## src/rtl/serializer_pkg.sv

```systemverilog
// serializer_pkg: shared FSM state type and word-order index helper for the serializer.
package serializer_pkg;

    typedef enum logic {IDLE, SHIFT} ser_state_e;

    // Frame index carried by beat idx of an n-word frame: dir=1 sends the top word first.
    function automatic int word_sel(input logic dir, input int idx, input int n);
        return dir ? n - 1 - idx : idx;
    endfunction

endpackage

```

## src/rtl/ser_frame_buf.sv

```systemverilog
// ser_frame_buf: one-frame holding register with valid flag and the frame's own latched dir.
module ser_frame_buf
    import serializer_pkg::*;
#(
    parameter int DATA_WIDTH = 8,
    parameter int PARL_WIDTH = 8
) (
    input  logic                  clk,
    input  logic                  rst,
    input  logic                  load,
    input  logic                  unload,
    input  logic                  load_dir,
    input  logic [DATA_WIDTH-1:0] load_par [PARL_WIDTH],
    output logic                  hold_vld,
    output logic                  hold_dir,
    output logic [DATA_WIDTH-1:0] hold_par [PARL_WIDTH]
);

    always_ff @(posedge clk or posedge rst) begin
        if (rst) begin
            hold_vld <= 1'b0;
            hold_dir <= 1'b0;
            hold_par <= '{default: '0};
        end else if (load) begin
            hold_vld <= 1'b1;
            hold_dir <= load_dir;
            hold_par <= load_par;
        end else if (unload) begin
            hold_vld <= 1'b0;
        end
    end

endmodule

```

## src/rtl/serializer.sv

```systemverilog
// serializer: parallel-to-serial converter with per-frame word order, backpressure and a one-frame holding buffer.
module serializer
    import serializer_pkg::*;
#(
    parameter int DATA_WIDTH = 8,
    parameter int PARL_WIDTH = 8
) (
    input  logic                  clk,
    input  logic                  rst,
    input  logic                  par_valid,
    output logic                  par_ready,
    input  logic                  dir,
    input  logic [DATA_WIDTH-1:0] par [PARL_WIDTH],
    output logic [DATA_WIDTH-1:0] ser,
    output logic                  ser_valid,
    input  logic                  ser_ready,
    output logic                  ser_first,
    output logic                  ser_last,
    output logic                  busy
);

    localparam int CW = $clog2(PARL_WIDTH);
    localparam logic [CW-1:0] CNT_LAST = CW'(PARL_WIDTH - 1);

    ser_state_e            state;
    logic [CW-1:0]         cnt;
    logic [DATA_WIDTH-1:0] shreg    [PARL_WIDTH];
    logic [DATA_WIDTH-1:0] ld_frame [PARL_WIDTH];
    logic [DATA_WIDTH-1:0] hold_par [PARL_WIDTH];
    logic                  hold_vld, hold_dir;
    logic                  accept, xfer, at_last, hold_load, hold_unload;

    assign par_ready   = !hold_vld;
    assign ser_valid   = state == SHIFT;
    assign accept      = par_valid & par_ready;
    assign xfer        = ser_valid & ser_ready;
    assign at_last     = ser_valid & (cnt == CNT_LAST);
    assign ser_first   = ser_valid & (cnt == '0);
    assign ser_last    = at_last;
    assign busy        = ser_valid | hold_vld;
    assign ser         = shreg[0];
    assign hold_load   = accept & ser_valid & !(xfer & at_last);
    assign hold_unload = xfer & at_last & hold_vld;

    // Shifter loads in transmit order, so slot 0 is always the word on ser.
    for (genvar g = 0; g < PARL_WIDTH; g++) begin : g_ord
        localparam int FWD = word_sel(1'b0, g, PARL_WIDTH);
        localparam int REV = word_sel(1'b1, g, PARL_WIDTH);
        assign ld_frame[g] = hold_vld ? (hold_dir ? hold_par[REV] : hold_par[FWD])
                                      : (dir ? par[REV] : par[FWD]);
    end

    ser_frame_buf #(.DATA_WIDTH(DATA_WIDTH), .PARL_WIDTH(PARL_WIDTH)) u_buf (
        .clk      (clk),
        .rst      (rst),
        .load     (hold_load),
        .unload   (hold_unload),
        .load_dir (dir),
        .load_par (par),
        .hold_vld (hold_vld),
        .hold_dir (hold_dir),
        .hold_par (hold_par)
    );

    always_ff @(posedge clk or posedge rst) begin
        if (rst) begin
            state <= IDLE;
            cnt   <= '0;
            shreg <= '{default: '0};
        end else if (state == IDLE) begin
            if (accept) begin
                state <= SHIFT;
                cnt   <= '0;
                shreg <= ld_frame;
            end
        end else if (xfer) begin
            cnt <= at_last ? '0 : cnt + 1'b1;
            for (int i = 0; i < PARL_WIDTH - 1; i++) shreg[i] <= shreg[i+1];
            shreg[PARL_WIDTH-1] <= '0;
            // On the final beat a held or freshly offered frame follows with no idle beat.
            if (at_last && (hold_vld || accept)) shreg <= ld_frame;
            else if (at_last) state <= IDLE;
        end
    end

endmodule

```

## config.mk

```make
export PLATFORM = ihp-sg13g2
export DESIGN_NAME = serializer
export DESIGN_NICKNAME = d
export VERILOG_FILES = /design/src/rtl/serializer_pkg.sv /design/src/rtl/ser_frame_buf.sv /design/src/rtl/serializer.sv
export SDC_FILE = /design/constraint.sdc
export NUM_CORES = 1
export LEC_CHECK = 0
export ABC_AREA = 0
export BUFFER_PORTS_ARGS = -buffer_cell sg13g2_buf_4
export CAP_MARGIN = 15
export CORE_ASPECT_RATIO = 0.5
export CORE_MARGIN = 22
export CORE_UTILIZATION = 50
export DETAILED_ROUTE_END_ITERATION = 8
export GPL_TIMING_DRIVEN = 0
export PLACE_DENSITY = 0.7
export SYNTH_ARGS = -nofsm -noshare
export SYNTH_HDL_FRONTEND = slang
export SYNTH_HIERARCHICAL = 1
export SYNTH_SLANG_ARGS = --single-unit
```

## constraint.sdc

```tcl
create_clock -name clk -period 2 [get_ports clk]
set_input_delay 0.1 -clock clk [delete_from_list [all_inputs] [get_ports clk]]
set_output_delay 0.1 -clock clk [all_outputs]
set_load 0.02 [all_outputs]
```

-- Word-level counts from Yosys, hierarchy flattened
Cells that the tools add are included.
- register bits after elaboration: 134
- bits of input ports: 69
- output and inout bits: 13
- logic and storage cells: 79
- add/subtract/negate cells: 1
- equal/unequal tests: 2
- muxes and demuxes: 39
- bitwise gates (word level): 9
- reductions and logical operators: 8
- operator list (operator ; count):
    $mux W64 ; 4
    $mux W8 ; 24
    $mux W3 ; 4
    $and A1 B1 Y1 ; 8
    $mux W1 ; 7
    $reduce_bool A2 Y1 ; 2
    $add A3 B1 Y3 const B ; 1
    $eq A3 B3 Y1 const B ; 1
    $logic_not A3 Y1 ; 1
    $logic_not A1 Y1 ; 2
    $ne A2 B1 Y1 const B ; 1
    $reduce_and A2 Y1 ; 1
    $logic_and A1 B1 Y1 ; 1
    $logic_or A1 B1 Y1 ; 1
    $or A1 B1 Y1 ; 1

-- Logic depth before layout (Yosys ltp)
Gate-level depths: netlist of run 1.
- word-level depth: 7
- mapped depth: 8
- mapped depth without buffers: 4

-- Hierarchy
The synthesis of run 1 kept the hierarchy.
- by module, submodules not included (module ; instances ; cells each ; area each (um2) ; sequential area each (um2)):
    serializer ; 1 ; 479 ; 10236.8 ; 3331.2
    ser_frame_buf ; 1 ; 141 ; 4721.1 ; 3233.3

-- Worst setup path after synthesis of run 1
No wires, ideal clock.
- path type: register -> register
- start: register state (netlist: ser_valid)
- end: register u_buf/hold_par[62] (netlist bit)
- library setup time: 0.122 ns
- arrival time: 1.078 ns
- required time: 1.878 ns
- slack: 0.801 ns
- stages on the path, launching flop included: 7
- buffers on the path: 4
- period minus slack after synthesis: 1.199 ns
- cells stage by stage: dfrbpq_1 > buf_4 > buf_1 > and3_1 > buf_16 > buf_16 > mux2_1
- longest elaborated chain between the ends: 4
- elaborated cells on any way between the ends: 6
- classes of those cells: 5 x bitwise; 1 x reduce/logical
- RTL lines (element ; RTL line ; text):
    from (decl) ; serializer.sv:25 ; ser_state_e state;
    from (signal assigned) ; serializer.sv:67 ; state <= IDLE;
    from (signal assigned) ; serializer.sv:72 ; state <= SHIFT;
    from (signal assigned) ; serializer.sv:82 ; else if (at_last) state <= IDLE;
    $and A1 B1 Y1 (on tied branches) ; serializer.sv:36, serializer.sv:37 ;
    $and A1 B1 Y1 ; serializer.sv:42 ; assign hold_load = accept & ser_valid & !(xfer & at_last);
    $logic_not A1 Y1 ; serializer.sv:42 ;
    $and A1 B1 Y1 (*) ; serializer.sv:42 ;
    via hold_load ; serializer.sv:31 ; logic accept, xfer, at_last, hold_load, hold_unload;
    to (signal assigned) ; ser_frame_buf.sv:27 ; hold_par <= load_par;
    to (decl) ; ser_frame_buf.sv:16 ; output logic [DATA_WIDTH-1:0] hold_par [PARL_WIDTH]
The timed path passes the listed nets; every way through them passes the cells marked *.
A chain may end at the register's enable or synchronous reset.

-- Worst setup path in the final report of run 1
- start: register state (netlist: ser_valid)
- end: register u_buf/hold_par[22] (netlist bit)
Same word-level chain as after synthesis.

==> impl_metrics.json, run 1 <==
{
  "gr-usage-all-layers_pct": 9.16,
  "power.leakage_nw": 850,
  "synth_largest_area_cell": "dfrbpq_1",
  "cts_buffers": 49,
  "grt_pass1_wl_um": 49800,
  "end_kind": "flip-flop",
  "die_y_um": 166,
  "syn_avg_cell_area_um2": 24.1,
  "fin_crit_ns": 1.88,
  "ir_worst_vdd_v": 0.00719,
  "ant_nets": 0,
  "ys_seq_area_share_pct": 43.9,
  "status": "finished, violations left",
  "synth-seq-cells": 134,
  "syn_inst": 620,
  "syn-num-nets": 689,
  "post-route-util_pct": 65.1,
  "first_iter_violations": 267,
  "start_kind": "flip-flop",
  "max_cap_violations": 0,
  "synth_cell_type_count": 25,
  "cts-htree-levels": 5,
  "synth_area_um2": 15000,
  "drv_slew": 0,
  "synthTopCellsByArea": "dfrbpq_1 (44%), mux2_1 (33%), mux2_2 (11%), buf_16 (3.0%), buf_8 (1.9%)",
  "required_ns": 2.24,
  "initial_core_util_pct": 50.6,
  "die_area_um2": 48000,
  "area_growth_pct": 28.7,
  "setup_ws_ns": 0.118,
  "critPathMaxFanout": 8,
  "die-width_um": 289,
  "n_fill_cell": 1307,
  "grt_overflow_total": 0,
  "post-route-period-util_pct": 94.1,
  "r2r_slack_ns": 0.12,
  "io_buffers": 81,
  "final_net_count": 953,
  "post-cts-setup-buffer-count": 0,
  "cts_buffer_depth": 3,
  "drv_fanout": 1,
  "drc": 0,
  "hold_viol": 0,
  "grt_pass1_vias": 6339,
  "synth_top_area_share_pct": 43.9,
  "slew_headroom_pct": 85.2,
  "routed_wl_um": 32900,
  "grt_max_degree": 17,
  "min_path_type": "input port to asynchronous set/reset pin",
  "dpl.hpwl_um": 24900,
  "io_pins": 82,
  "synthFlopType": "dfrbpq_1",
  "first_pass_iters": 4,
  "clk_latency_ns": 0.37,
  "coreArea_um2": 29600,
  "place.gp.congestion": 0.486,
  "routedWlPerCell_um": 37.0,
  "num_vias": 5693,
  "worstMarginPinSlew_ns": 0.371,
  "synth_warnings": 4,
  "viasPerCell": 6.41,
  "arrival_ns": 2.12,
  "rsz0062_at_grt": "false",
  "path_clk_slew_ns": 0.02,
  "clockRootBuffer": "buf_8",
  "setup_violations": 0,
  "synth_most_common_cell": "mux2_1",
  "failed_checks": "fanout limit",
  "hold_ws_ns": 0.198,
  "drive_above_1_share_pct": 30.5,
  "antenna_found_initial": 0,
  "nWellTaps": 0,
  "cts_sinks": 134,
  "pre_cts_ws_ns": -0.196,
  "rows": 32,
  "num_antenna_cells": 0,
  "power_density_nw_per_um2": 804,
  "worstSetupPathType": "flip-flop to flip-flop",
  "cts_tree": "built",
  "synth_common_cells": "mux2_1 (275), dfrbpq_1 (134), mux2_2 (86)",
  "fmax_ghz": 0.531,
  "fin_skew_ns": 0.00843
}
metal layers:
metal / vias to the layer above / GRT usage (%) / wire length (um)
Metal1: 2908 / - / -
Metal2: 2698 / 22.4 / 17300
Metal3: 85 / 15.0 / 14700
Metal4: 2 / 0.108 / 896
Metal5: - / 0 / 20
timing repair:
item                                   4_1_cts  5_1_grt
setup endpoints to repair                   42       42
endpoints found under the hold margin       68        0
hold buffers                                67        0
gates resized for setup                      5        3
state kept, by name (all words and copies together) (netlist names):
register and cells:
u_buf/hold_par 64, u_buf/hold_dir 1, cnt 3, ser_valid 1
ser 8, shreg 56, u_buf/hold_vld 1
logic make-up (layout without fill, tap and decap cells):
family	Yosys count	in the layout	synth area share [%]
mux	361	361	44.8
simple gates	38	38	2.13
flops	134	134	43.9
compound gates	25	25	1.83
buf+inv	62	330	7.31
final timing paths:
path                       startpoint                  to  cells past startpoint
setup / recovery            ser_valid  u_buf/hold_par[22]                      9
hold / removal                    rst           shreg[35]                      3
setup reg to reg            ser_valid  u_buf/hold_par[22]                      9
hold reg to reg                ser[4]              ser[4]                      1
max in group asynchronous         rst  u_buf/hold_par[45]                      5
min in group clk              par[24]  u_buf/hold_par[24]                      3
power breakdown:
part           switching, W  internal (W)  total [W]
Clock               0.00103       0.00238    0.00341
Combinational       0.00216       0.00402    0.00618
Sequential         0.000544       0.00533    0.00588
Total               0.00374        0.0117     0.0155
worst max-delay path: stages (launching register included):
cell      delay, ns
dfrbpq_1       0.18
buf_4          0.10
buf_1          0.10
buf_1          0.21
and3_1         0.29
buf_16         0.13
buf_2          0.23
buf_16         0.14
buf_2          0.17
mux2_1         0.21
cell usage in the layout, fill, tap and decap left out, types with 2 or more instances in the layout:
cell type / synthesis / routed
buf_1: 12 / 69
buf_2: 17 / 25
buf_8: 12 / 45
o21ai_1: 6 / 6
and2_1: 2 / 2
dfrbpq_1: 134 / 134
mux2_1: 275 / 275
nor2b_1: 9 / 9
buf_4: 6 / 87
a21oi_1: 10 / 10
dlygate4sd3_1: 0 / 67
buf_16: 10 / 26
nand2_1: 8 / 8
mux2_2: 86 / 86
nor2_1: 11 / 11
a221oi_1: 8 / 8
inv_1: 4 / 10
nand3_1: 2 / 2
layout make-up:
cell class                      instances  area [um^2]  area share, %
Buffer                                 57         1070           5.53
Multi-Input combinational cell        424         7300           37.9
Timing Repair Buffer                  213         2760           14.3
Sequential cell                       134         6560           34.1
Inverter                                5         29.0          0.151
Clock buffer                           49         1500           7.81
Clock inverter                          6         32.7          0.170
through the flow:
step / setup TNS (ns) / instance area, um^2 / std cells / power (W)
floorplan: 0 / 15000 / 620 / 0.0105
global placement: -7.10 / 16100 / 701 / 0.0117
detailed placement: -5.65 / 16600 / 766 / 0.0120
CTS: 0 / 19200 / 888 / 0.0155
global route: 0 / 19300 / 888 / 0.0161
finish: 0 / 19300 / 888 / 0.0155
Power figures use the tool's default switching activity.
==> inputs of run 2 (changes only) <==
Settings changed: CAP_MARGIN 15 to 5, PLACE_DENSITY 0.7 to 0.69.
==> run 2 against run 1 <==
Net effect:
- critical path type unchanged
- the run still ends with fanout limit unresolved
- clock power is essentially flat
- clock skew fell by 0.0021 ns
- largest power group unchanged
- die area unchanged
==> impl_metrics.json, run 2 (synthesis results as in run 1) <==
{
  "hold_viol": 0,
  "post-route-period-util_pct": 93.7,
  "min_path_type": "input port to asynchronous set/reset pin",
  "area_growth_pct": 28.8,
  "num_vias": 5772,
  "drv_slew": 0,
  "io_buffers": 81,
  "drc": 0,
  "viasPerCell": 6.49,
  "power.leakage_nw": 852,
  "start_kind": "flip-flop",
  "worstMarginPinSlew_ns": 0.382,
  "fin_crit_ns": 1.87,
  "power_density_nw_per_um2": 806,
  "worstSetupPathType": "flip-flop to flip-flop",
  "busiest_layer": "Metal2",
  "cp-endpoint": "u_buf/hold_par[28]",
  "post-cts-setup-buffer-count": 0,
  "crit_slowest_cell": "and3_2",
  "place.gp.congestion": 0.489,
  "required_ns": 2.25,
  "cpPeakStageDelay_ns": 0.26,
  "grt_pass1_wl_um": 51100,
  "final_net_count": 955,
  "routed_wl_um": 33500,
  "grt_pass1_vias": 6491,
  "ant_nets": 0,
  "failed_checks": "fanout limit",
  "setup_violations": 0,
  "max_cap_violations": 0,
  "final_cell_mix": "mux2_1 (275), dfrbpq_1 (134), buf_4 (87)",
  "nWellTaps": 0,
  "coreArea_um2": 29600,
  "arrival_ns": 2.12,
  "use_metal4_pct": 0.00899,
  "dpl.hpwl_um": 25000,
  "grt_overflow_total": 0,
  "rsz0062_at_grt": "false",
  "r2r_slack_ns": 0.13,
  "gr-usage-all-layers_pct": 9.38,
  "first_iter_violations": 202,
  "cts_buffers": 49,
  "layout_commonest_cell": "mux2_1",
  "largest_reg_flops": 64,
  "path_clk_slew_ns": 0.03,
  "drv_fanout": 1,
  "cts_sinks": 134,
  "initial_core_util_pct": 50.6,
  "metal3_usage_pct": 15.2,
  "crit_chain": "buf_4 -> buf_1 -> buf_1 -> and3_2 -> buf_16 -> buf_2 -> buf_16 -> buf_2 -> mux2_1",
  "fin_skew_ns": 0.00633,
  "slew_headroom_pct": 84.8,
  "critPathMaxFanout": 8,
  "cts-htree-levels": 5,
  "die_y_um": 166,
  "status": "finished, violations left",
  "end_kind": "flip-flop",
  "grt_util_metal2_pct": 23.2,
  "seqCellArea_um2": 6560,
  "post-route-util_pct": 65.2,
  "antenna_found_initial": 0,
  "num_antenna_cells": 0,
  "die-width_um": 289,
  "rows": 32,
  "fmax_ghz": 0.534,
  "reg2reg_depth": 9,
  "tns_ns": 0,
  "critPathLaunch": "ser_valid",
  "ir_worst_vdd_v": 0.00921,
  "total_power_w": 0.0155,
  "first_pass_iters": 4,
  "multi_input_area_um2": 7300,
  "clk_latency_ns": 0.37,
  "r2r-end": "u_buf/hold_par[28]",
  "drive_above_1_share_pct": 30.6,
  "die_area_um2": 48000,
  "cts_buffer_depth": 3,
  "routedWlPerCell_um": 37.6,
  "n_fill_cell": 1282,
  "regMostFlops": "u_buf/hold_par",
  "cts_tree": "built",
  "grt_max_degree": 17,
  "reg2reg_from": "ser_valid",
  "io_pins": 82,
  "clockRootBuffer": "buf_8"
}
[run 2: cell count changes in the layout (fill, tap and decap cells not counted), sizes merged]
cell | before | now
buf | 252 | 254
[run 2: cell type report]
| cell class | instances | area share [%] |
|---|---|---|
| clock inverters | 6 | 0.170 |
| clock buffers | 49 | 7.81 |
| repair buffers | 215 | 14.4 |
| plain buffers | 57 | 5.53 |
| flip-flops and latches | 134 | 34.1 |
| inverters | 5 | 0.151 |
| multi-input cells | 424 | 37.9 |
[run 2: through the flow]
step	instances	hold WS, ns	area [um^2]	setup slack, ns
5_1_grt	890	0.213	19300	0.0213
4_1_cts	890	0.189	19300	0.0351
3_5_place_dp	768	0.302	16600	-0.217
6_report	890	0.204	19300	0.127
3_3_place_gp	701	0.300	16100	-0.154
2_1_floorplan	620	0.212	15000	0.504
[run 2: critical path: cells and delay by family, from the launching register on]
kind	cells	cell delay (ns)
mux	1	0.20
buf+inv	7	1.09
simple gates	1	0.26
flops	1	0.19
[run 2: worst min-delay path by stage]
stage              start                 end  slack, ns
3_5_place_dp     par[47]  u_buf/hold_par[47]       0.30
5_1_grt              rst  u_buf/hold_par[52]       0.21
2_1_floorplan  par_valid           ser_valid       0.21
6_report             rst  u_buf/hold_par[52]       0.20
3_3_place_gp   par_valid           ser_valid       0.30
4_1_cts              rst  u_buf/hold_par[52]       0.19
[run 2: per-layer routing]
metal	wire length [um]	vias to the layer above
Metal1	-	2924
Metal3	15000	84
Metal4	580	0
Metal2	17900	2764
Metal5	0	-
[run 2: power by group]
part	switching [W]	internal, W	total [W]
Sequential	0.000543	0.00533	0.00588
Clock	0.00104	0.00238	0.00342
Combinational	0.00220	0.00403	0.00623
[run 2: timing repair]
| item | CTS | global route |
|---|---|---|
| resized for setup | 7 | 2 |
| hold endpoints to repair | 67 | 0 |
| pin swaps | 0 | 0 |
| hold buffers | 67 | 0 |
| endpoints found under the setup margin | 59 | 8 |
